This design was run with a modified .lib file in place of the original IHP SG13G2 PDK's. Gate delays, capacitances and power were changed (see the excerpt below), so these are not the results of the original IHP SG13G2. The PDK's .lef, .gds and wire RC files are unchanged.

`config.mk`:
```
export PLATFORM = ihp-sg13g2
export DESIGN_NAME = add_serial_driver_flat
export DESIGN_NICKNAME = d
export VERILOG_FILES = /design/src/rtl/add_serial_driver_if.sv /design/src/rtl/add_serial_driver.sv /design/src/flat_wrapper.sv
export SDC_FILE = /design/constraint.sdc
export NUM_CORES = 1
export LEC_CHECK = 0
export BUFFER_PORTS_ARGS = -buffer_cell sg13g2_buf_1
export CAP_MARGIN = 20
export CORE_UTILIZATION = 51
export CTS_CLUSTER_SIZE = 4
export DETAILED_ROUTE_END_ITERATION = 12
export LIB_FILES = /design/modified/sg13g2_stdcell_typ_1p20V_25C.lib
export PLACE_DENSITY = 0.74
export SYNTH_ARGS = -nofsm -noshare
export SYNTH_HDL_FRONTEND = slang
export SYNTH_SLANG_ARGS = --single-unit
```
`constraint.sdc`:
```
create_clock -name clk -period 1.9 [get_ports clk]
set_input_delay 0 -clock clk [delete_from_list [all_inputs] [get_ports clk]]
set_output_delay 0 -clock clk [all_outputs]
set_load 0.01 [all_outputs]
```
`src/rtl/add_serial_driver_if.sv`:
```
// rtl/add_serial_driver_if.sv - operand, adder and result bus between add_serial_driver and its neighbours
interface add_serial_driver_if #(
    parameter int WIDTH = 8
);
    logic             in_valid;
    logic             in_ready;
    logic [WIDTH-1:0] in_a;
    logic [WIDTH-1:0] in_b;
    logic             add_en;
    logic [WIDTH-1:0] add_a;
    logic [WIDTH-1:0] add_b;
    logic [WIDTH-1:0] add_out;
    logic             res_valid;
    logic             res_ready;
    logic [WIDTH-1:0] res_data;
    logic             busy;

    modport master (
        input  in_valid, in_a, in_b, add_out, res_ready,
        output in_ready, add_en, add_a, add_b, res_valid, res_data, busy
    );

    modport slave (
        output in_valid, in_a, in_b, add_out, res_ready,
        input  in_ready, add_en, add_a, add_b, res_valid, res_data, busy
    );
endinterface

```
`src/rtl/add_serial_driver.sv`:
```
// rtl/add_serial_driver.sv - operand FIFO, launch/wait/hold sequencer and result capture for add_serial
module add_serial_driver #(
    parameter int WIDTH = 8,
    parameter int DEPTH = 4,
    parameter int LAT   = 10
) (
    input  logic                 clk,
    input  logic                 rst,
    add_serial_driver_if.master  bus
);
    localparam int PW = (DEPTH > 1) ? $clog2(DEPTH) : 1;
    localparam int CW = $clog2(DEPTH + 1);
    localparam int TW = (LAT > 1) ? $clog2(LAT) : 1;
    localparam logic [CW-1:0] ONE_C    = CW'(1);
    localparam logic [CW-1:0] FULL_C   = CW'(DEPTH);
    localparam logic [PW-1:0] ONE_P    = PW'(1);
    localparam logic [TW-1:0] ONE_T    = TW'(1);
    localparam logic [TW-1:0] LOAD_T   = TW'(LAT - 1);

    typedef enum logic [1:0] {S_IDLE, S_LAUNCH, S_WAIT, S_HOLD} state_t;

    state_t           state, state_next;
    logic [WIDTH-1:0] mem_a [DEPTH];
    logic [WIDTH-1:0] mem_b [DEPTH];
    logic [PW-1:0]    rd_ptr, wr_ptr;
    logic [CW-1:0]    count, count_next;
    logic             in_ready_q;
    logic [WIDTH-1:0] add_a_q, add_b_q;
    logic [WIDTH-1:0] head_a, head_b;
    logic [TW-1:0]    cnt;
    logic             res_valid_q;
    logic [WIDTH-1:0] res_data_q;
    logic             push, pop;

    assign push = bus.in_valid && in_ready_q;
    assign pop  = (state == S_LAUNCH);

    // An empty FIFO being written this cycle can only launch from HOLD; bypass the write.
    assign head_a = (count == '0) ? bus.in_a : mem_a[rd_ptr];
    assign head_b = (count == '0) ? bus.in_b : mem_b[rd_ptr];

    always_comb begin
        count_next = count;
        if (push && !pop) begin
            count_next = count + ONE_C;
        end else if (!push && pop) begin
            count_next = count - ONE_C;
        end
    end

    always_comb begin
        state_next = state;
        case (state)
            S_IDLE:   if (count != '0) state_next = S_LAUNCH;
            S_LAUNCH: state_next = S_WAIT;
            S_WAIT:   if (cnt == '0) state_next = S_HOLD;
            S_HOLD: begin
                if (bus.res_ready) begin
                    state_next = (count_next != '0) ? S_LAUNCH : S_IDLE;
                end
            end
            default:  state_next = S_IDLE;
        endcase
    end

    always_ff @(posedge clk) begin
        if (push) begin
            mem_a[wr_ptr] <= bus.in_a;
            mem_b[wr_ptr] <= bus.in_b;
        end
    end

    always_ff @(posedge clk or posedge rst) begin
        if (rst) begin
            state       <= S_IDLE;
            rd_ptr      <= '0;
            wr_ptr      <= '0;
            count       <= '0;
            in_ready_q  <= 1'b0;
            add_a_q     <= '0;
            add_b_q     <= '0;
            cnt         <= '0;
            res_valid_q <= 1'b0;
            res_data_q  <= '0;
        end else begin
            state      <= state_next;
            count      <= count_next;
            in_ready_q <= (count_next != FULL_C);
            if (push) wr_ptr <= wr_ptr + ONE_P;
            if (pop)  rd_ptr <= rd_ptr + ONE_P;

            if (state_next == S_LAUNCH) begin
                add_a_q <= head_a;
                add_b_q <= head_b;
            end

            if (state == S_LAUNCH) begin
                cnt <= LOAD_T;
            end else if (state == S_WAIT && cnt != '0) begin
                cnt <= cnt - ONE_T;
            end

            if (state == S_WAIT && cnt == '0) begin
                res_data_q  <= bus.add_out;
                res_valid_q <= 1'b1;
            end else if (state == S_HOLD && bus.res_ready) begin
                res_valid_q <= 1'b0;
            end
        end
    end

    assign bus.in_ready  = in_ready_q;
    assign bus.add_en    = (state == S_LAUNCH);
    assign bus.add_a     = add_a_q;
    assign bus.add_b     = add_b_q;
    assign bus.res_valid = res_valid_q;
    assign bus.res_data  = res_data_q;
    assign bus.busy      = (state != S_IDLE) || (count != '0);
endmodule

```
`src/flat_wrapper.sv`:
```
// flat-port wrapper written by rule: the top's interface ports become plain ports
module add_serial_driver_flat 
#(
    parameter int WIDTH = 8,
    parameter int DEPTH = 4,
    parameter int LAT   = 10
)
  (clk, rst, bus_in_valid, bus_in_a, bus_in_b, bus_add_out, bus_res_ready, bus_in_ready, bus_add_en, bus_add_a, bus_add_b, bus_res_valid, bus_res_data, bus_busy);
  add_serial_driver_if #(.WIDTH(WIDTH)) bus_i ();
  input  logic clk;
  input  logic rst;
  input wire logic [$bits(bus_i.in_valid)-1:0] bus_in_valid;
  input wire logic [$bits(bus_i.in_a)-1:0] bus_in_a;
  input wire logic [$bits(bus_i.in_b)-1:0] bus_in_b;
  input wire logic [$bits(bus_i.add_out)-1:0] bus_add_out;
  input wire logic [$bits(bus_i.res_ready)-1:0] bus_res_ready;
  output wire logic [$bits(bus_i.in_ready)-1:0] bus_in_ready;
  output wire logic [$bits(bus_i.add_en)-1:0] bus_add_en;
  output wire logic [$bits(bus_i.add_a)-1:0] bus_add_a;
  output wire logic [$bits(bus_i.add_b)-1:0] bus_add_b;
  output wire logic [$bits(bus_i.res_valid)-1:0] bus_res_valid;
  output wire logic [$bits(bus_i.res_data)-1:0] bus_res_data;
  output wire logic [$bits(bus_i.busy)-1:0] bus_busy;
  assign bus_i.in_valid = bus_in_valid;
  assign bus_i.in_a = bus_in_a;
  assign bus_i.in_b = bus_in_b;
  assign bus_i.add_out = bus_add_out;
  assign bus_i.res_ready = bus_res_ready;
  assign bus_in_ready = bus_i.in_ready;
  assign bus_add_en = bus_i.add_en;
  assign bus_add_a = bus_i.add_a;
  assign bus_add_b = bus_i.add_b;
  assign bus_res_valid = bus_i.res_valid;
  assign bus_res_data = bus_i.res_data;
  assign bus_busy = bus_i.busy;
  add_serial_driver #(.WIDTH(WIDTH), .DEPTH(DEPTH), .LAT(LAT)) u_core (.clk(clk), .rst(rst), .bus(bus_i));
endmodule
```
`ihp-sg13g2_excerpts/config.mk`:
```
# Excerpt of ihp-sg13g2/config.mk
# A value set with ?= is a default, which the design's own settings replace.
export DONT_USE_CELLS += \
sg13g2_lgcp_1 \
sg13g2_sighold \
sg13g2_slgcp_1 \
sg13g2_dfrbp_2
export MIN_ROUTING_LAYER    ?= Metal2
export MAX_ROUTING_LAYER    ?= Metal5
```
`ihp-sg13g2_excerpts/tech.lef`:
```
# Excerpt of ihp-sg13g2/lef/sg13g2_tech.lef
LAYER Metal1
  TYPE ROUTING ;
  DIRECTION HORIZONTAL ;
  PITCH 0.42 ;
  WIDTH 0.16 ;
END Metal1
LAYER Metal2
  TYPE ROUTING ;
  DIRECTION VERTICAL ;
  PITCH 0.48 ;
  WIDTH 0.20 ;
END Metal2
LAYER Metal3
  TYPE ROUTING ;
  DIRECTION HORIZONTAL ;
  PITCH 0.42 ;
  WIDTH 0.20 ;
END Metal3
LAYER Metal4
  TYPE ROUTING ;
  DIRECTION VERTICAL ;
  PITCH 0.48 ;
  WIDTH 0.20 ;
END Metal4
LAYER Metal5
  TYPE ROUTING ;
  DIRECTION HORIZONTAL ;
  PITCH 0.42 ;
  WIDTH 0.20 ;
END Metal5
# Excerpt of ihp-sg13g2/lef/sg13g2_stdcell.lef
SITE CoreSite
  CLASS CORE ;
  SIZE 0.48 BY 3.78 ;
END CoreSite
```
`ihp-sg13g2_excerpts/setRC.tcl`:
```
# Excerpt of ihp-sg13g2/setRC.tcl
# kohm/um and pF/um, for estimates until the routed wires are extracted.
set_layer_rc -layer Metal2 -resistance 2.53519E-03 -capacitance 1.69121E-04
set_layer_rc -layer Metal3 -resistance 1.54329E-03 -capacitance 1.82832E-04
set_layer_rc -layer Metal4 -resistance 6.31424E-04 -capacitance 1.66454E-04
set_layer_rc -layer Metal5 -resistance 6.84051E-04 -capacitance 8.57431E-05
set_wire_rc -signal -resistance 2.07259E-03 -capacitance 1.73072E-04
set_wire_rc -clock -resistance 2.48603E-03 -capacitance 1.44812E-04
```
`ihp-sg13g2_excerpts/modified/cells.lib`:
```
/* Modified .lib (not the original IHP SG13G2 values) */
/* Excerpt of the modified library that the flow read. It holds, for a selection of cell families,
   the type with the most total area after synthesis of the first run. Some cells of the worst setup
   path after synthesis of the first run are included. Some of that path's arcs have their delay
   table, with only the index points near the path's slews and loads. Where several tables fit an
   arc's edges, the slowest sets its delay; tables that set no delay on this path are left out. The
   other tables are samples, cut to their first index points. Everything else is left out. */
/* /design/modified/sg13g2_stdcell_typ_1p20V_25C.lib (modified) */
library (sg13g2_stdcell_typ_1p20V_25C) {
  delay_model : table_lookup;
  capacitive_load_unit (1,pf);
  leakage_power_unit : "1pW";
  time_unit : "1ns";
  voltage_unit : "1V";
  nom_voltage : 1.2;
  power_lut_template (POWER_7x7ds1) {
    variable_1 : input_transition_time;
    variable_2 : total_output_net_capacitance;
  }
  lu_table_template (TIMING_DELAY_7x7ds1) {
    variable_1 : input_net_transition;
    variable_2 : total_output_net_capacitance;
  }
  power_lut_template (passive_POWER_7x1ds1) {
    variable_1 : input_transition_time;
  }
  cell (sg13g2_a22oi_1) {
    area : 10.8486;
    cell_leakage_power : 270.787;
    pin (Y) {
      direction : "output";
      function : "!((A1*A2)+(B1*B2))";
      max_capacitance : 0.3;
      timing () {
        related_pin : "B2";
        timing_sense : negative_unate;
        timing_type : combinational;
        when : "(A1 * !A2)";
        cell_fall (TIMING_DELAY_7x7ds1) {
          index_1 ("0.0186, 0.0966");
          index_2 ("0.001, 0.0234");
          values ( \
            "0.0328726, 0.122083", \
            "0.0568578, 0.161898" \
          );
        }
      }
    }
    pin (A1) {
      direction : "input";
      capacitance : 0.00297947;
    }
    pin (A2) {
      direction : "input";
      capacitance : 0.00297186;
    }
    pin (B1) {
      direction : "input";
      capacitance : 0.00291636;
    }
    pin (B2) {
      direction : "input";
      capacitance : 0.00289477;
    }
  }
  cell (sg13g2_and2_1) {
    area : 9.072;
    cell_leakage_power : 218.8;
    pin (X) {
      direction : "output";
      function : "(A*B)";
      max_capacitance : 0.3;
      timing () {
        related_pin : "A";
        timing_sense : positive_unate;
        timing_type : combinational;
        cell_rise (TIMING_DELAY_7x7ds1) {
          index_1 ("0.174, 0.3294");
          index_2 ("0.001, 0.0234");
          values ( \
            "0.065786, 0.104607", \
            "0.0822063, 0.122632" \
          );
        }
      }
    }
    pin (A) {
      direction : "input";
      capacitance : 0.00305107;
    }
    pin (B) {
      direction : "input";
      capacitance : 0.00304334;
    }
  }
  cell (sg13g2_buf_8) {
    area : 23.5872;
    cell_leakage_power : 1066.74;
    pin (X) {
      direction : "output";
      function : "A";
      max_capacitance : 2.4;
      timing () {
        related_pin : "A";
        timing_sense : positive_unate;
        timing_type : combinational;
        cell_rise (TIMING_DELAY_7x7ds1) {
          index_1 ("0.0186, 0.0966, 0.174");
          index_2 ("0.001, 0.1872");
          values ( \
            "0.0379919, 0.0875235", \
            "0.0637014, 0.114033", \
            "0.0804277, 0.132094" \
          );
        }
      }
    }
    pin (A) {
      direction : "input";
      capacitance : 0.00856578;
    }
  }
  cell (sg13g2_dfrbpq_1) {
    area : 48.9888;
    cell_leakage_power : 1036.35;
    pin (Q) {
      direction : "output";
      function : "IQ";
      max_capacitance : 0.3;
      timing () {
        related_pin : "CLK";
        timing_sense : non_unate;
        timing_type : rising_edge;
        cell_rise (TIMING_DELAY_7x7ds1) {
          index_1 ("0.0186, 0.0966");
          index_2 ("0.001, 0.0234");
          values ( \
            "0.128176, 0.181676", \
            "0.158984, 0.212956" \
          );
        }
      }
    }
    pin (CLK) {
      direction : "input";
      capacitance : 0.0025758;
      internal_power () {
        rise_power (passive_POWER_7x1ds1) {
          index_1 ("0.0186, 0.0966, 0.174");
          values ( \
            "0.00718042, 0.00692933, 0.00694648" \
          );
        }
      }
    }
    pin (D) {
      direction : "input";
      capacitance : 0.00132025;
    }
    pin (RESET_B) {
      direction : "input";
      capacitance : 0.00473059;
    }
    ff (IQ,IQN) {
      clear : "RESET_B'";
      clocked_on : "CLK";
      next_state : "D";
    }
  }
  cell (sg13g2_inv_1) {
    area : 5.4432;
    cell_leakage_power : 63.6332;
    pin (Y) {
      direction : "output";
      function : "!(A)";
      max_capacitance : 0.3;
      timing () {
        related_pin : "A";
        timing_sense : negative_unate;
        timing_type : combinational;
        cell_rise (TIMING_DELAY_7x7ds1) {
          index_1 ("0.0186, 0.0966");
          index_2 ("0.001, 0.0234");
          values ( \
            "0.0166574, 0.0687665", \
            "0.0322651, 0.103177" \
          );
        }
      }
    }
    pin (A) {
      direction : "input";
      capacitance : 0.00237998;
    }
  }
  cell (sg13g2_mux2_1) {
    area : 18.144;
    cell_leakage_power : 391.679;
    pin (X) {
      direction : "output";
      function : "(!S*A0)+(S*A1)";
      max_capacitance : 0.3;
      timing () {
        related_pin : "A0";
        timing_sense : positive_unate;
        timing_type : combinational;
        cell_rise (TIMING_DELAY_7x7ds1) {
          index_1 ("0.0186, 0.0966, 0.174");
          index_2 ("0.001, 0.0234");
          values ( \
            "0.0419918, 0.0795274", \
            "0.0608677, 0.0985802", \
            "0.0737127, 0.1119" \
          );
        }
      }
      internal_power () {
        related_pin : "S";
        rise_power (POWER_7x7ds1) {
          index_1 ("0.0186, 0.0966");
          index_2 ("0.001, 0.0234, 0.039");
          values ( \
            "0.00762449, 0.00794419, 0.00796729", \
            "0.00754776, 0.00785125, 0.00790031" \
          );
        }
      }
    }
    pin (A0) {
      direction : "input";
      capacitance : 0.00236347;
    }
    pin (A1) {
      direction : "input";
      capacitance : 0.00245192;
    }
    pin (S) {
      direction : "input";
      capacitance : 0.00429276;
    }
  }
  cell (sg13g2_nand2_2) {
    area : 10.8864;
    pin (Y) {
      direction : "output";
      function : "!(A*B)";
      max_capacitance : 0.6;
      timing () {
        related_pin : "B";
        timing_sense : negative_unate;
        timing_type : combinational;
        cell_fall (TIMING_DELAY_7x7ds1) {
          index_1 ("0.0186, 0.0966");
          index_2 ("0.001, 0.0468");
          values ( \
            "0.0315274, 0.125194", \
            "0.0539142, 0.159944" \
          );
        }
      }
    }
    pin (A) {
      direction : "input";
      capacitance : 0.00508837;
    }
    pin (B) {
      direction : "input";
      capacitance : 0.00519895;
    }
  }
  cell (sg13g2_nand3_1) {
    area : 9.072;
    cell_leakage_power : 183.088;
    pin (Y) {
      direction : "output";
      function : "!(A*B*C)";
      max_capacitance : 0.3;
    }
    pin (A) {
      direction : "input";
      capacitance : 0.00262059;
    }
    pin (B) {
      direction : "input";
      capacitance : 0.00273864;
    }
    pin (C) {
      direction : "input";
      capacitance : 0.00271104;
    }
  }
  cell (sg13g2_nor2_1) {
    area : 7.2576;
    cell_leakage_power : 118.581;
    pin (Y) {
      direction : "output";
      function : "!(A+B)";
      max_capacitance : 0.3;
      timing () {
        related_pin : "A";
        timing_sense : negative_unate;
        timing_type : combinational;
        cell_rise (TIMING_DELAY_7x7ds1) {
          index_1 ("0.0186, 0.0966");
          index_2 ("0.001, 0.0234");
          values ( \
            "0.0222324, 0.091646", \
            "0.0347736, 0.108141" \
          );
        }
      }
      internal_power () {
        related_pin : "B";
        rise_power (POWER_7x7ds1) {
          index_1 ("0.0186, 0.0966");
          index_2 ("0.001, 0.0234");
          values ( \
            "0.00156733, 0.00186049", \
            "0.0015088, 0.00168276" \
          );
        }
      }
    }
    pin (A) {
      direction : "input";
      capacitance : 0.00310149;
    }
    pin (B) {
      direction : "input";
      capacitance : 0.00297744;
    }
  }
  cell (sg13g2_o21ai_1) {
    area : 9.072;
    cell_leakage_power : 131.706;
    pin (Y) {
      direction : "output";
      function : "!((A1+A2)*B1)";
      max_capacitance : 0.3;
      timing () {
        related_pin : "B1";
        timing_sense : negative_unate;
        timing_type : combinational;
        when : "(!A1 * A2)";
        cell_rise (TIMING_DELAY_7x7ds1) {
          index_1 ("0.0186, 0.0966, 0.174");
          index_2 ("0.001, 0.0234");
          values ( \
            "0.0152026, 0.0602405", \
            "0.0289954, 0.0854085", \
            "0.0362571, 0.106401" \
          );
        }
      }
    }
    pin (A1) {
      direction : "input";
      capacitance : 0.00414701;
    }
    pin (A2) {
      direction : "input";
      capacitance : 0.00410894;
    }
    pin (B1) {
      direction : "input";
      capacitance : 0.00394784;
    }
  }
  cell (sg13g2_or2_1) {
    area : 9.072;
    cell_leakage_power : 147.066;
    pin (X) {
      direction : "output";
      function : "(A+B)";
      max_capacitance : 0.3;
      timing () {
        related_pin : "A";
        timing_sense : positive_unate;
        timing_type : combinational;
        cell_rise (TIMING_DELAY_7x7ds1) {
          index_1 ("0.0186, 0.0966, 0.174");
          index_2 ("0.001, 0.0234");
          values ( \
            "0.0298744, 0.0648407", \
            "0.0495711, 0.0848148", \
            "0.0622734, 0.0979779" \
          );
        }
      }
    }
    pin (A) {
      direction : "input";
      capacitance : 0.00249344;
    }
    pin (B) {
      direction : "input";
      capacitance : 0.00232009;
    }
  }
  cell (sg13g2_tiehi) {
    area : 7.2576;
    cell_leakage_power : 63.8727;
    pin (L_HI) {
      direction : "output";
      function : "1";
    }
  }
  cell (sg13g2_xnor2_1) {
    area : 14.5152;
    cell_leakage_power : 321.366;
    pin (Y) {
      direction : "output";
      function : "!(A^B)";
      max_capacitance : 0.3;
    }
    pin (A) {
      direction : "input";
      capacitance : 0.0047223;
    }
    pin (B) {
      direction : "input";
      capacitance : 0.00427418;
    }
  }
  cell (sg13g2_xor2_1) {
    area : 14.5152;
    pin (X) {
      direction : "output";
      function : "(A^B)";
      max_capacitance : 0.3;
      timing () {
        related_pin : "B";
        timing_sense : positive_unate;
        timing_type : combinational;
        when : "!A";
        cell_fall (TIMING_DELAY_7x7ds1) {
          index_1 ("0.0186, 0.0966, 0.174");
          index_2 ("0.001, 0.0234");
          values ( \
            "0.0582944, 0.102151", \
            "0.0807682, 0.125664", \
            "0.0960718, 0.142098" \
          );
        }
      }
    }
    pin (A) {
      direction : "input";
      capacitance : 0.00482603;
    }
    pin (B) {
      direction : "input";
      capacitance : 0.00431391;
    }
  }
}
```
(results with the modified .lib)
# == After elaboration in Yosys (flattened, before gate mapping) ==
# Memory sizes are Yosys's and may differ from the RTL's.
# Cells that the tools add are included.
# totals
regBits,39
mem_bits_rw,64
inputBits,28
out_inout_bits,28
mem_count,2
# mem_list
memory,depth,width,read_ports,rd_ports_with_merged_regs,wr,line,rtl
u_core.mem_a,4,8,1,0,1,add_serial_driver.sv:23,logic [WIDTH-1:0] mem_a [DEPTH];
u_core.mem_b,4,8,1,0,1,add_serial_driver.sv:24,logic [WIDTH-1:0] mem_b [DEPTH];
# classes
add_sub_neg,5
eq_ne,5
n_mux,15
n_reduce_logical,18
# op_table
op,count
$mux W8,2
$mux W4,2
$pmux W2 S4,1
$logic_and A1 B1 Y1,6
$mux W2,3
$mux W3,2
$reduce_bool A2 Y1,3
$reduce_bool A3 Y1,2
$mux W1,5
$add A2 B1 Y2 const B,2
$eq A2 B1 Y1 const B,2
$eq A2 B2 Y1 const B,2
$logic_not A4 Y1,1
$reduce_bool A4 Y1,1
$sub A4 B1 Y4 const B,1
$add A3 B1 Y3 const B,1
$logic_not A3 Y1,1
$ne A3 B3 Y1 const B,1
$sub A3 B1 Y3 const B,1
$logic_not A1 Y1,2
$logic_not A2 Y1,1
$logic_or A1 B1 Y1,1

# == Longest topological paths before layout ==
# Gate-level depths: netlist of the first run.
# depth
word_depth,10
mapped_depth,10
ltp_nobuf,6

# == Worst setup path after synthesis of the first run ==
# No wires, ideal clock.
# synth_path
path_kind,register -> register
from,register u_core.in_ready_q (netlist: u_core.bus.in_ready)
to,register u_core.add_a_q[7] (netlist: u_core.bus.add_a[7])
setup_ns,0.097
t_arrival_ns,0.802
t_required_ns,1.803
path_slack_ns,1.000
stages_incl_launch_ff,9
path_buffers,2
synth_period_minus_slack_ns,0.900
cell_sequence,dfrbpq_1 nand2_2 xor2_1 a221oi_1 and2_1 buf_8 buf_8 a22oi_1 o21ai_1
# synth_between
elab_chain_len,10
word_cells_on_any_way,11
cone_classes,eq/ne: 1; mux: 5; reduce/logical: 5
# synth_lines
element,line,rtl
start: declaration,add_serial_driver.sv:27,logic in_ready_q;
start signal: assignment,add_serial_driver.sv:88,in_ready_q <= (count_next != FULL_C);
$logic_and A1 B1 Y1 *,add_serial_driver.sv:35,assign push = bus.in_valid && in_ready_q;
$logic_not A1 Y1,add_serial_driver.sv:46,end else if (!push && pop) begin
$logic_and A1 B1 Y1,add_serial_driver.sv:46,
$mux W3,add_serial_driver.sv:46,
$mux W3 *,add_serial_driver.sv:44,if (push && !pop) begin
$reduce_bool A3 Y1 *,add_serial_driver.sv:59,state_next = (count_next != '0) ? S_LAUNCH : S_IDLE;
$mux W1 *,add_serial_driver.sv:59,
$mux W2 *,add_serial_driver.sv:58,if (bus.res_ready) begin
$pmux W2 S4 *,add_serial_driver.sv:53,case (state)
$eq A2 B1 Y1 *,add_serial_driver.sv:92,if (state_next == S_LAUNCH) begin
end signal: assignment,add_serial_driver.sv:80,add_a_q <= '0;
end signal: assignment,add_serial_driver.sv:93,add_a_q <= head_a;
end: declaration,add_serial_driver.sv:28,"logic [WIDTH-1:0] add_a_q, add_b_q;"
# Every way passes the cells marked *; elsewhere a longest branch is shown, timed or not.
# A chain may end at the register's enable or synchronous reset.

# == Worst setup path in the final report of the first run ==
# layout_path
from,register u_core.in_ready_q (netlist: u_core.bus.in_ready)
to,register u_core.add_a_q[4] (netlist: u_core.bus.add_a[4])
# The elaborated chain is that of the path after synthesis.

# == Use of the excerpt's cells after synthesis of the first run ==
# synth_cells_by_type
cell_type,count,area_um2
dfrbpq_1,103,5045.8
mux2_1,89,1614.8
nor2_1,40,290.3
o21ai_1,22,199.6
a22oi_1,18,195.3
buf_8,5,117.9
xnor2_1,4,58.1
xor2_1,4,58.1
nand3_1,5,45.4
inv_1,7,38.1
and2_1,2,18.1
nand2_2,1,10.9
or2_1,1,9.1
tiehi,1,7.3
other types (15),68,1092.3
total,370,8801.0

# == Cell delays on the worst setup path before layout of the first run ==
# No wires, ideal clock.
# synth_path_start
path_kind,register -> register
launch_clock_arrival_ns,0.0000
# synth_path_arcs
cell_type,arc,edges,input_transition_ns,fanout,output_load_pF,cell_delay_ns
dfrbpq_1,CLK to Q,rise to rise,0.0000,3,0.0182,0.1620
nand2_2,B to Y,rise to fall,0.0684,7,0.0232,0.0951
xor2_1,B to X,fall to fall,0.0779,2,0.0071,0.0875
a221oi_1,A2 to Y,fall to rise,0.0506,3,0.0117,0.2152
and2_1,A to X,rise to rise,0.2027,1,0.0087,0.0823
buf_8,A to X,rise to rise,0.0296,7,0.0265,0.0484
buf_8,A to X,rise to rise,0.0185,10,0.0296,0.0455
a22oi_1,B2 to Y,rise to fall,0.0191,1,0.0038,0.0444
o21ai_1,B1 to Y,fall to rise,0.0540,1,0.0013,0.0222
# synth_path_end
t_arrival_ns,0.8025
t_required_ns,1.8026
path_slack_ns,1.0002

(results with the modified .lib)
==> qor.csv, run 1 <==
stage;metric;value;unit
sta;Tcrit/Tclk final;55.0;%
cells_and_area;share of layout cells above drive strength 1;5.31;%
sta;RSZ-0062 raised after global routing;false;
critical_path;register-to-register setup slack;850;ps
placement;post-DP HPWL;11.0;mm
global_route;Tot GR Track Use;7.56;%
cells_and_area;fill count;802;
synth;fraction of the mapped netlist area in simple logic gates;7.36;%
drt;wire per inst;27.3;µm
global_route;vias in the first global route;3582;
critical_path;crit path kind;flip-flop to flip-flop;
placement;routability congestion estimate;0.532;
cells_and_area;Final nets;567;
floorplanning;Rows;34;
cells_and_area;Non-Filler Instances;546;
sta;Slew Viols, Final;0;
global_route;initial antenna violation count;0;
synth;Netlist cell types;29;
floorplanning;die width;166;µm
synth;yosys warns;1;
drt;First DRT Iteration DRCs;191;
status;violated checks;fanout limit;
flow_run;Maximum Capacitance Violations;0;
cells_and_area;area grow syn2layout;19.4;%
cts;Clock Sinks;103;
drt;post-route ant nets;0;
sta;Rel. slew slack;86.2;%
cts;Clk Latency, worst-skew pair;230;ps
floorplanning;# IOs;56;
cts;Post CTS Setup Buffer Count;0;
cts;Clock Path Buffers;2;
synth;cell count after synthesis;370;
drt;Routed WL;14.9;mm
cts;clk slew on worst S/H paths;20;ps
floorplanning;core area;0.0168;mm²
worst_hold_path;worst min path class;input pin to flip-flop;
floorplanning;starting density of the core;52.3;%
cts;CTS resizes;0;
cells_and_area;antenna cell count;0;
synth;largest family of logic cells by synthesized area;multiplexers;
drt;DR DRC count;0;
placement;placed insts;493;
sta;Final TNS setup;0;ps
sta;min cycle time layout;1050;ps
synth;post-synthesis xor/xnor area fraction;1.32;%
critical_path;nature of the critical path endpoint;flip-flop;
drt;routed vias;3311;
synth;multiplexer share of the synthesized area;25.3;%
placement;dpl ws;883;ps
sta;skew final;7.61;ps
sta;setup violators final;0;
cts;CTS buffer count;17;
synth;post-synthesis compound-gate area fraction;4.96;%
critical_path;WP data arrival;1170;ps
sta;max-fanout violation count;1;
synth;post-synthesis sequential element count;103;
cts;# hold bufs at CTS;27;
synth;Seq/Total Area, Yosys;57.3;%
floorplanning;die height;166;µm
critical_path;crit-path max FO;8;
critical_path;CP Launch Type;flip-flop;
sta;final hold vios;0;
cts;CTS tree;done;
floorplanning;Tap Count;0;
power_and_ir_drop;Power Dens Cells;654;mW/mm²
global_route;gr ovfl total;0;
power_and_ir_drop;VDD IR-drop max;9620;µV
floorplanning;die footprint;0.0277;mm²
sta;fin worst setup slack;854;ps
critical_path;Critical Path RT;2020;ps
cts;Root Driver;buf_4;
placement;buffers added on ports;55;
global_route;largest net degree at the start of global routing;17;
synth;synthesized area;0.00880;mm²
global_route;first-pass GRT wire length;23.9;mm
synth;syn_area_per_cell;23.8;µm²
drt;routed vias/inst;6.06;
sta;Slew @ Worst Pin;347;ps
sta;fmax;0.956;GHz
cts;CTS H-tree lvls;4;
status;status;finished, violations left;
drt;1st-pass router iterations;4;
power_and_ir_drop;P_leak;598;nW
[cells in the mapped netlist]
| cell | number | area [µm²] |
|---|---|---|
| inv_1 | 7 | 38.1 |
| buf_1 | 11 | 79.8 |
| a21oi_1 | 3 | 27.2 |
| xnor2_1 | 4 | 58.1 |
| a221oi_1 | 1 | 14.5 |
| or2_1 | 1 | 9.07 |
| mux2_1 | 89 | 1610 |
| mux4_1 | 16 | 610 |
| nor4_1 | 2 | 21.8 |
| nand2_2 | 1 | 10.9 |
| xor2_1 | 4 | 58.1 |
| nand2_1 | 6 | 43.5 |
| a22oi_1 | 18 | 195 |
| nor3_1 | 10 | 90.7 |
| buf_8 | 5 | 118 |
| nor2b_1 | 4 | 36.3 |
| nand3_1 | 5 | 45.4 |
| nor2b_2 | 1 | 12.7 |
| nor2_1 | 40 | 290 |
| dfrbpq_1 | 103 | 5050 |
| and3_1 | 1 | 12.7 |
| and2_1 | 2 | 18.1 |
| tiehi | 1 | 7.26 |
| nand2b_1 | 1 | 9.07 |
| buf_2 | 8 | 72.6 |
| buf_4 | 1 | 14.5 |
| nor4_2 | 1 | 21.8 |
| o21ai_1 | 22 | 200 |
| nand3b_1 | 2 | 25.4 |
[power breakdown]
| group | switching (W) | internal (W) |
|---|---|---|
| clock network | 0.000509 | 0.000512 |
| registers | 0.000441 | 0.00289 |
| logic | 0.00123 | 0.00129 |
[stage by stage]
stage / util [%] / hold slack (ps) / instance area (µm²) / power, W
floorplan: - / 78.8 / 9260 / 0.00518
global placement: 56.9 / 119 / 9590 / 0.00571
detailed placement: 56.9 / 119 / 9590 / 0.00583
CTS: 62.4 / 134 / 10500 / 0.00691
global route: 62.4 / 128 / 10500 / 0.00734
finish: 62.4 / 148 / 10500 / 0.00687
[critical path: stages, from the launching register on]
cell      delay [ps]
dfrbpq_1         170
nand2_2          110
xor2_1           100
a221oi_1         240
and2_1           100
buf_1            110
a22oi_1           90
o21ai_1           30
[metal layers]
metal	track usage [%]	vias up	wire length (µm)
Metal5	0	-	0
Metal2	19.3	1546	7910
Metal4	0	0	200
Metal3	11.8	54	6770
Metal1	-	1711	-
[sequential cells by signal, indices dropped and copies added, names as in the netlist, 3 cells and up]
| name | count |
|---|---|
| u_core.bus.add_a | 8 |
| u_core.bus.add_b | 8 |
| u_core.bus.res_data | 8 |
| u_core.cnt | 4 |
| u_core.count | 3 |
| u_core.mem_a | 32 |
| u_core.mem_b | 32 |
[logic make-up (layout without fill, tap and decap cells)]
group                  count (synthesis)  count (layout)
buffers and inverters                 32             145
AO/OA/AOI/OAI                         44              44
multiplexers                         105             105
flip-flops                           103             103
other                                  1              64
AND/OR/NAND/NOR                       77              77
XOR/XNOR                               8               8
[final cells by class]
cell class	instances	area, µm²	share of cell area (%)
tie cells	64	464	4.42
multi-input cells	234	3430	32.6
flip-flops and latches	103	5050	48.0
repair buffers	112	1060	10.1
inverters	7	38.1	0.363
clock buffers	26	474	4.51
[worst paths after layout]
| kind | startpoint | to | cells past startpoint |
|---|---|---|---|
| worst min register to register | u_core.mem_a[1][5] | u_core.mem_a[1][5] | 1 |
| worst max register to register | u_core.bus.in_ready | u_core.bus.add_a[4] | 7 |
| min in group asynchronous | rst | u_core.bus.add_a[1] | 3 |
| worst min-delay path | bus_add_out[4] | u_core.bus.res_data[4] | 3 |
| worst max-delay path | u_core.bus.in_ready | u_core.bus.add_a[4] | 7 |
| max in group asynchronous | rst | u_core.rd_ptr[1] | 5 |
[cells in the final DEF (no fill, tap or decap), types with 2 or more instances in the layout]
cell	Yosys	routed
o21ai_1	22	22
and2_1	2	2
buf_8	5	16
mux4_1	16	16
nor3_1	10	10
nand3_1	5	5
dfrbpq_1	103	103
nor2b_1	4	4
buf_1	11	85
dlygate4sd3_1	0	27
tiehi	1	64
xnor2_1	4	4
a22oi_1	18	18
nand2_1	6	6
mux2_1	89	89
nor4_1	2	2
nand3b_1	2	2
nor2_1	40	40
xor2_1	4	4
a21oi_1	3	3
buf_2	8	9
inv_1	7	7
Note: power is estimated with default switching activity, not from simulation.
==> run 2, diff against run 1 <==
- clock period: 1.9 -> 1 ns (I/O delays scaled with it)
(results with the modified .lib)
==> run 2 against run 1 <==
Net effect: the run still ends with fanout limit unresolved; total power grew 91%; non-clock buffer count rose by 8; flip-flop and latch count is the same; first-iteration DRC count is 21% lower; die area unchanged; highest routed layer unchanged; global-route usage shrank 0.21 points; worst setup slack got worse by 780 ps; largest power group unchanged; routed wire length down 2.0%; clock power increased by 89%.
==> qor.csv, run 2 (synthesis gave the netlist of run 1 again) <==
stage;metric;value;unit;change
status;status;finished, violations left;;
status;violated checks;fanout limit;;
worst_hold_path;hold path depth;3;;unchanged
critical_path;crit path kind;flip-flop to flip-flop;;
power_and_ir_drop;Power Dens Cells;1240;mW/mm²;+89%
drt;DR DRC count;0;;unchanged
global_route;grt peak-use layer;Metal2;;
critical_path;Slowest cell on crit path;a221oi_1;;
global_route;gr ovfl total;0;;unchanged
placement;routability congestion estimate;0.532;;unchanged
critical_path;worst-path cell chain;nand2_2, xor2_1, a221oi_1, and2_2, buf_1, a22oi_1, o21ai_1;;
cells_and_area;antenna cell count;0;;unchanged
global_route;largest net degree at the start of global routing;17;;unchanged
cts;Clk Latency, worst-skew pair;220;ps;about the same
sta;Rel. slew slack;92.0;%;+5.8 points
cts;clk slew on worst S/H paths;20;ps;about the same
placement;placed insts;498;;+1.0%
cts;Clock Path Buffers;2;;unchanged
cts;Root Driver;buf_4;;
floorplanning;die height;166;µm;unchanged
drt;routed vias;3260;;-1.5%
cts;CTS buffer count;17;;unchanged
cells_and_area;commonest non-fill, non-tap cell in the layout;dfrbpq_1;;
drt;Routed WL;14.6;mm;-2.0%
sta;setup violators final;0;;unchanged
floorplanning;starting density of the core;52.3;%;unchanged
sta;fmax;1.08;GHz;+13%
cells_and_area;cell area after layout;0.0106;mm²;+1.2%
critical_path;CP Buf/Inv Count;1;;unchanged
critical_path;register-to-register setup slack;70;ps;-780 ps
cells_and_area;Non-Filler Instances;554;;+1.5%
global_route;Tot GR Track Use;7.35;%;-0.21 points
critical_path;family with the most delay on the worst path;compound AO/OA/AOI/OAI gates;;
global_route;Metal3 Usage GRT;11.6;%;-0.20 points
global_route;vias in the first global route;3545;;-1.0%
sta;skew final;5.57;ps;-2.03 ps
critical_path;nature of the critical path endpoint;flip-flop;;
global_route;global-route Metal4 utilization;0;%;unchanged
sta;max-fanout violation count;1;;unchanged
worst_hold_path;worst min path class;input pin to flip-flop;;
drt;First DRT Iteration DRCs;150;;-21%
floorplanning;die width;166;µm;unchanged
global_route;Metal2 GRT Util;18.5;%;-0.72 points
cells_and_area;biggest regs;u_core.mem_a: 32 flops, u_core.mem_b: 32 flops;;
cells_and_area;fill count;772;;-3.7%
critical_path;WP data arrival;1050;ps;-120 ps
flow_run;Maximum Capacitance Violations;0;;unchanged
placement;post-DP HPWL;11.0;mm;about the same
critical_path;Reg2Reg Depth;7;;unchanged
sta;RSZ-0062 raised after global routing;false;;
worst_hold_path;Hold Crit Start;bus_add_out[2];;
cells_and_area;share of layout cells above drive strength 1;7.76;%;+2.5 points
sta;Slew Viols, Final;0;;unchanged
sta;worst hold slack;150;ps;+2.63 ps
sta;final hold vios;0;;unchanged
power_and_ir_drop;P_leak;600;nW;+0.37%
floorplanning;Tap Count;0;;unchanged
placement;Area after DPL;0.00968;mm²;+0.93%
critical_path;Critical Path RT;1120;ps;-900 ps
sta;fin worst setup slack;71.3;ps;-783 ps
critical_path;reg2reg end;u_core.bus.add_a[0];;
sta;Slew @ Worst Pin;202;ps;-145 ps
cts;CTS H-tree lvls;4;;unchanged
drt;1st-pass router iterations;4;;unchanged
drt;post-route ant nets;0;;unchanged
cells_and_area;storage element area;0.00505;mm²;unchanged
global_route;first-pass GRT wire length;23.4;mm;-2.1%
drt;wire per inst;26.3;µm;-3.4%
floorplanning;core area;0.0168;mm²;unchanged
worst_hold_path;Min-Delay Endpoint;u_core.bus.res_data[2];;
floorplanning;# IOs;56;;unchanged
cts;Clock Sinks;103;;unchanged
power_and_ir_drop;VDD IR-drop max;11800;µV;+22%
sta;Final TNS setup;0;ps;unchanged
critical_path;worst r2r src;u_core.bus.in_ready;;
floorplanning;Rows;34;;unchanged
critical_path;crit-path max FO;6;;-2
global_route;initial antenna violation count;0;;unchanged
placement;dpl ws;38.9;ps;-844 ps
placement;buffers added on ports;55;;unchanged
cells_and_area;area grow syn2layout;20.8;%;
sta;Tcrit/Tclk final;92.9;%;+38 points
critical_path;CP peak stage delay;200;ps;-40 ps
floorplanning;die footprint;0.0277;mm²;unchanged
cells_and_area;Final nets;575;;+1.4%
sta;min cycle time layout;929;ps;-117 ps
cts;CTS tree;done;;
critical_path;CP Launch Type;flip-flop;;
cells_and_area;most frequent cells in the layout;dfrbpq_1, mux2_1, buf_1;;
drt;routed vias/inst;5.88;;-3.0%
cells_and_area;multi-input logic area;0.00343;mm²;about the same
run 2: changes by cell type in the layout (fill, tap and decap cells not counted), sizes merged:
cell / previous run / this run
buf: 111 / 119
run 2: routing by layer:
| layer | vias to the layer above | routed length, µm |
|---|---|---|
| Metal1 | 1735 | - |
| Metal2 | 1467 | 7720 |
| Metal3 | 58 | 6570 |
| Metal4 | 0 | 306 |
| Metal5 | - | 0 |
run 2: worst register-to-register path, delay by kind of cell (launching register included):
| kind | cells | stage delay [ps] |
|---|---|---|
| AO/OA/AOI/OAI | 3 | 310 |
| flip-flops | 1 | 170 |
| XOR/XNOR | 1 | 90 |
| AND/OR/NAND/NOR | 2 | 170 |
| buffers and inverters | 1 | 100 |
run 2: worst max path at each step:
stage | from | end | slack [ps] | depth (start not counted)
after CTS | u_core.state[0] | u_core.bus.add_b[1] | 20 | 7
after global placement | u_core.count[1] | u_core.bus.add_b[0] | 110 | 6
final | u_core.bus.in_ready | u_core.bus.add_a[0] | 70 | 7
after global routing | u_core.bus.in_ready | u_core.bus.add_b[7] | 10 | 7
after detailed placement | u_core.state[0] | u_core.bus.add_b[7] | 40 | 8
after floorplan | u_core.bus.in_ready | u_core.bus.add_a[7] | 100 | 8
run 2: what timing repair did:
action                     in CTS  in global routing
hold endpoints to repair       82                  0
setup endpoints to repair       0                 16
setup buffers                   0                  3
hold buffers                   27                  0
resized for setup               0                  5
run 2: report_power, final:
group / switching [W] / internal, W
Clock: 0.000955 / 0.000972
Sequential: 0.000816 / 0.00549
Combinational: 0.00234 / 0.00255
run 2: layout make-up:
class                           instances  area share [%]
Clock buffer                           26            4.46
Timing Repair Buffer                  120            11.1
Sequential cell                       103            47.5
Tie cell                               64            4.37
Multi-Input combinational cell        234            32.2
Inverter                                7           0.358
run 2: metrics by stage:
step,total power (W),utilization (%)
floorplan,0.00985,-
global placement,0.0109,57.5
detailed placement,0.0112,57.5
CTS,0.0132,62.9
global route,0.0140,63.1
finish,0.0131,63.1
==> run 3, diff against run 2 <==
- CTS_BUF_LIST: unset -> sg13g2_buf_8
(results with the modified .lib)
==> run 3 against run 2 <==
Net effect: register-to-register slack barely moved; largest cell class unchanged; clock skew about the same; critical endpoint is now u_core.bus.add_b[7]; total power fell by 0.57%; final cell count decreased by 1.4%; global-route usage increased by 0.053 points; the run still ends with fanout limit unresolved; combinational power about the same; die area did not move; clock-buffer cell count fell by 9; flip-flop and latch count unchanged; first-iteration DRC count is 6.0% higher; design area is 1.3% lower.
==> qor.csv, run 3 (synthesis gave the netlist of run 1 again) <==
stage;metric;value;unit;change
status;status;finished, violations left;;
status;violated checks;fanout limit;;
flow_run;Maximum Capacitance Violations;0;;unchanged
drt;post-route ant nets;0;;unchanged
drt;1st-pass router iterations;4;;unchanged
cells_and_area;antenna cell count;0;;unchanged
power_and_ir_drop;Power Dens Cells;1240;mW/mm²;+0.77%
power_and_ir_drop;VDD IR-drop max;10800;µV;-8.1%
placement;buffers added on ports;55;;unchanged
critical_path;family with the most delay on the worst path;compound AO/OA/AOI/OAI gates;;
floorplanning;# IOs;56;;unchanged
global_route;gr ovfl total;0;;unchanged
cts;CTS tree;done;;
cts;Clock Path Buffers;2;;unchanged
cts;CTS buffer count;17;;unchanged
sta;Slew Viols, Final;0;;unchanged
drt;wire per inst;26.9;µm;+2.0%
sta;Slew @ Worst Pin;203;ps;+1.22 ps
worst_hold_path;Min-Delay Endpoint;u_core.mem_b[2][0];;
cells_and_area;multi-input logic area;0.00343;mm²;unchanged
cells_and_area;Final nets;567;;-1.4%
global_route;first-pass GRT wire length;23.4;mm;+0.22%
sta;max-fanout violation count;1;;unchanged
sta;setup violators final;0;;unchanged
global_route;Tot GR Track Use;7.40;%;+0.053 points
cts;clk slew on worst S/H paths;20;ps;about the same
cells_and_area;most frequent cells in the layout;dfrbpq_1, mux2_1, buf_1;;
sta;RSZ-0062 raised after global routing;false;;
drt;Metal3 wire len;6.63;mm;+1.0%
drt;Routed WL;14.7;mm;+0.50%
critical_path;Critical Path RT;1050;ps;-70 ps
sta;skew final;5.46;ps;-0.108 ps
drt;First DRT Iteration DRCs;159;;+6.0%
critical_path;crit-path max FO;6;;unchanged
floorplanning;starting density of the core;52.3;%;unchanged
critical_path;worst-path cell chain;nor2b_2, buf_1, and2_1, a221oi_1, and2_2, buf_1, a22oi_1, o21ai_1;;
global_route;vias in the first global route;3537;;-0.23%
critical_path;Slowest cell on crit path;a221oi_1;;
worst_hold_path;worst min path class;input pin to flip-flop;;
global_route;initial antenna violation count;0;;unchanged
sta;Tcrit/Tclk final;93.8;%;+0.97 points
floorplanning;Rows;34;;unchanged
placement;routability congestion estimate;0.532;;unchanged
sta;final hold vios;0;;unchanged
cells_and_area;storage element area;0.00505;mm²;unchanged
cells_and_area;share of layout cells above drive strength 1;6.23;%;-1.5 points
critical_path;WP data arrival;980;ps;-70 ps
placement;post-DP HPWL;11.0;mm;unchanged
critical_path;CP Buf/Inv Count;2;;+1
cells_and_area;area grow syn2layout;19.2;%;
drt;DR DRC count;0;;unchanged
floorplanning;die height;166;µm;unchanged
sta;fmax;1.07;GHz;-1.0%
floorplanning;Tap Count;0;;unchanged
power_and_ir_drop;P_leak;605;nW;+0.86%
floorplanning;die width;166;µm;unchanged
critical_path;worst r2r src;u_core.state[0];;
critical_path;CP Launch Type;flip-flop;;
sta;min cycle time layout;938;ps;+9.67 ps
drt;routed vias/inst;5.97;;+1.5%
sta;Final TNS setup;0;ps;unchanged
worst_hold_path;hold path depth;2;;-1
critical_path;register-to-register setup slack;60;ps;about the same
cts;CTS H-tree lvls;4;;unchanged
global_route;largest net degree at the start of global routing;17;;unchanged
critical_path;Worst path most repeated cell;buf_1;;
floorplanning;core area;0.0168;mm²;unchanged
critical_path;Reg2Reg Depth;8;;+1
drt;routed vias;3260;;unchanged
sta;Rel. slew slack;91.9;%;about the same
cells_and_area;fin util;62.3;%;-0.84 points
cts;Clock Sinks;103;;unchanged
worst_hold_path;Hold Crit Start;bus_in_b[0];;
cells_and_area;fill count;781;;+1.2%
critical_path;reg2reg end;u_core.bus.add_b[7];;
cts;Clk Latency, worst-skew pair;150;ps;-70 ps
cells_and_area;commonest non-fill, non-tap cell in the layout;dfrbpq_1;;
critical_path;CP peak stage delay;200;ps;about the same
cts;Root Driver;buf_8;;
drt;WL Metal2;7.88;mm;+2.1%
drt;WL Metal4;151;µm;-51%
floorplanning;die footprint;0.0277;mm²;unchanged
cells_and_area;biggest regs;u_core.mem_a: 32 flops, u_core.mem_b: 32 flops;;
critical_path;nature of the critical path endpoint;flip-flop;;
critical_path;crit path kind;flip-flop to flip-flop;;
-- run 3: changes by cell type in the layout (fill, tap and decap cells not counted) --
cell,previous run,this run
buf_1,80,78
dlygate4sd3_1,27,21
buf_4,3,1
inv_1,7,16
buf_8,18,19
buf_2,18,10
-- run 3: through the flow --
stage	instance area, µm²	setup WS, ps	cells	hold WS [ps]	power (W)
detailed placement	9680	38.9	498	119	0.0112
floorplan	9260	100	433	78.8	0.00985
finish	10500	61.6	546	9.58	0.0131
CTS	10500	27.4	544	1.26	0.0131
global placement	9680	111	498	119	0.0109
global route	10500	7.64	546	6.66	0.0139
-- run 3: repair_timing --
| item | CTS | global route |
|---|---|---|
| endpoints found under the setup margin | 0 | 16 |
| hold buffers | 20 | 1 |
| resized for setup | 0 | 4 |
| setup buffers | 0 | 1 |
| endpoints found under the hold margin | 47 | 1 |
-- run 3: area by class of cell --
cell class                 instances  share of cell area [%]
clock buffer                      17                    3.82
clock inverter                     9                   0.467
inverter                           7                   0.363
multi-input combinational        234                    32.7
sequential                       103                    48.1
tie                               64                    4.43
timing repair buffer             112                    10.1
-- run 3: worst max path at each step --
stage,from,end,depth (start not counted)
after floorplan,u_core.bus.in_ready,u_core.bus.add_a[7],8
after global placement,u_core.count[1],u_core.bus.add_b[0],6
after detailed placement,u_core.state[0],u_core.bus.add_b[7],8
after CTS,u_core.state[0],u_core.bus.add_b[1],7
after global routing,u_core.bus.in_ready,u_core.bus.add_b[7],7
final,u_core.state[0],u_core.bus.add_b[7],8
-- run 3: report_power, final --
| part | switching [W] | internal, W |
|---|---|---|
| Sequential | 0.000820 | 0.00549 |
| Combinational | 0.00234 | 0.00253 |
| Clock | 0.000958 | 0.000910 |
-- run 3: per-layer routing --
| metal | global-route usage (%) | vias up | share of wire [%] |
|---|---|---|---|
| Metal3 | 11.7 | 35 | 45 |
| Metal4 | 0 | 0 | 1.0 |
| Metal2 | 18.6 | 1507 | 54 |
| Metal1 | - | 1718 | - |
| Metal5 | 0 | - | 0 |
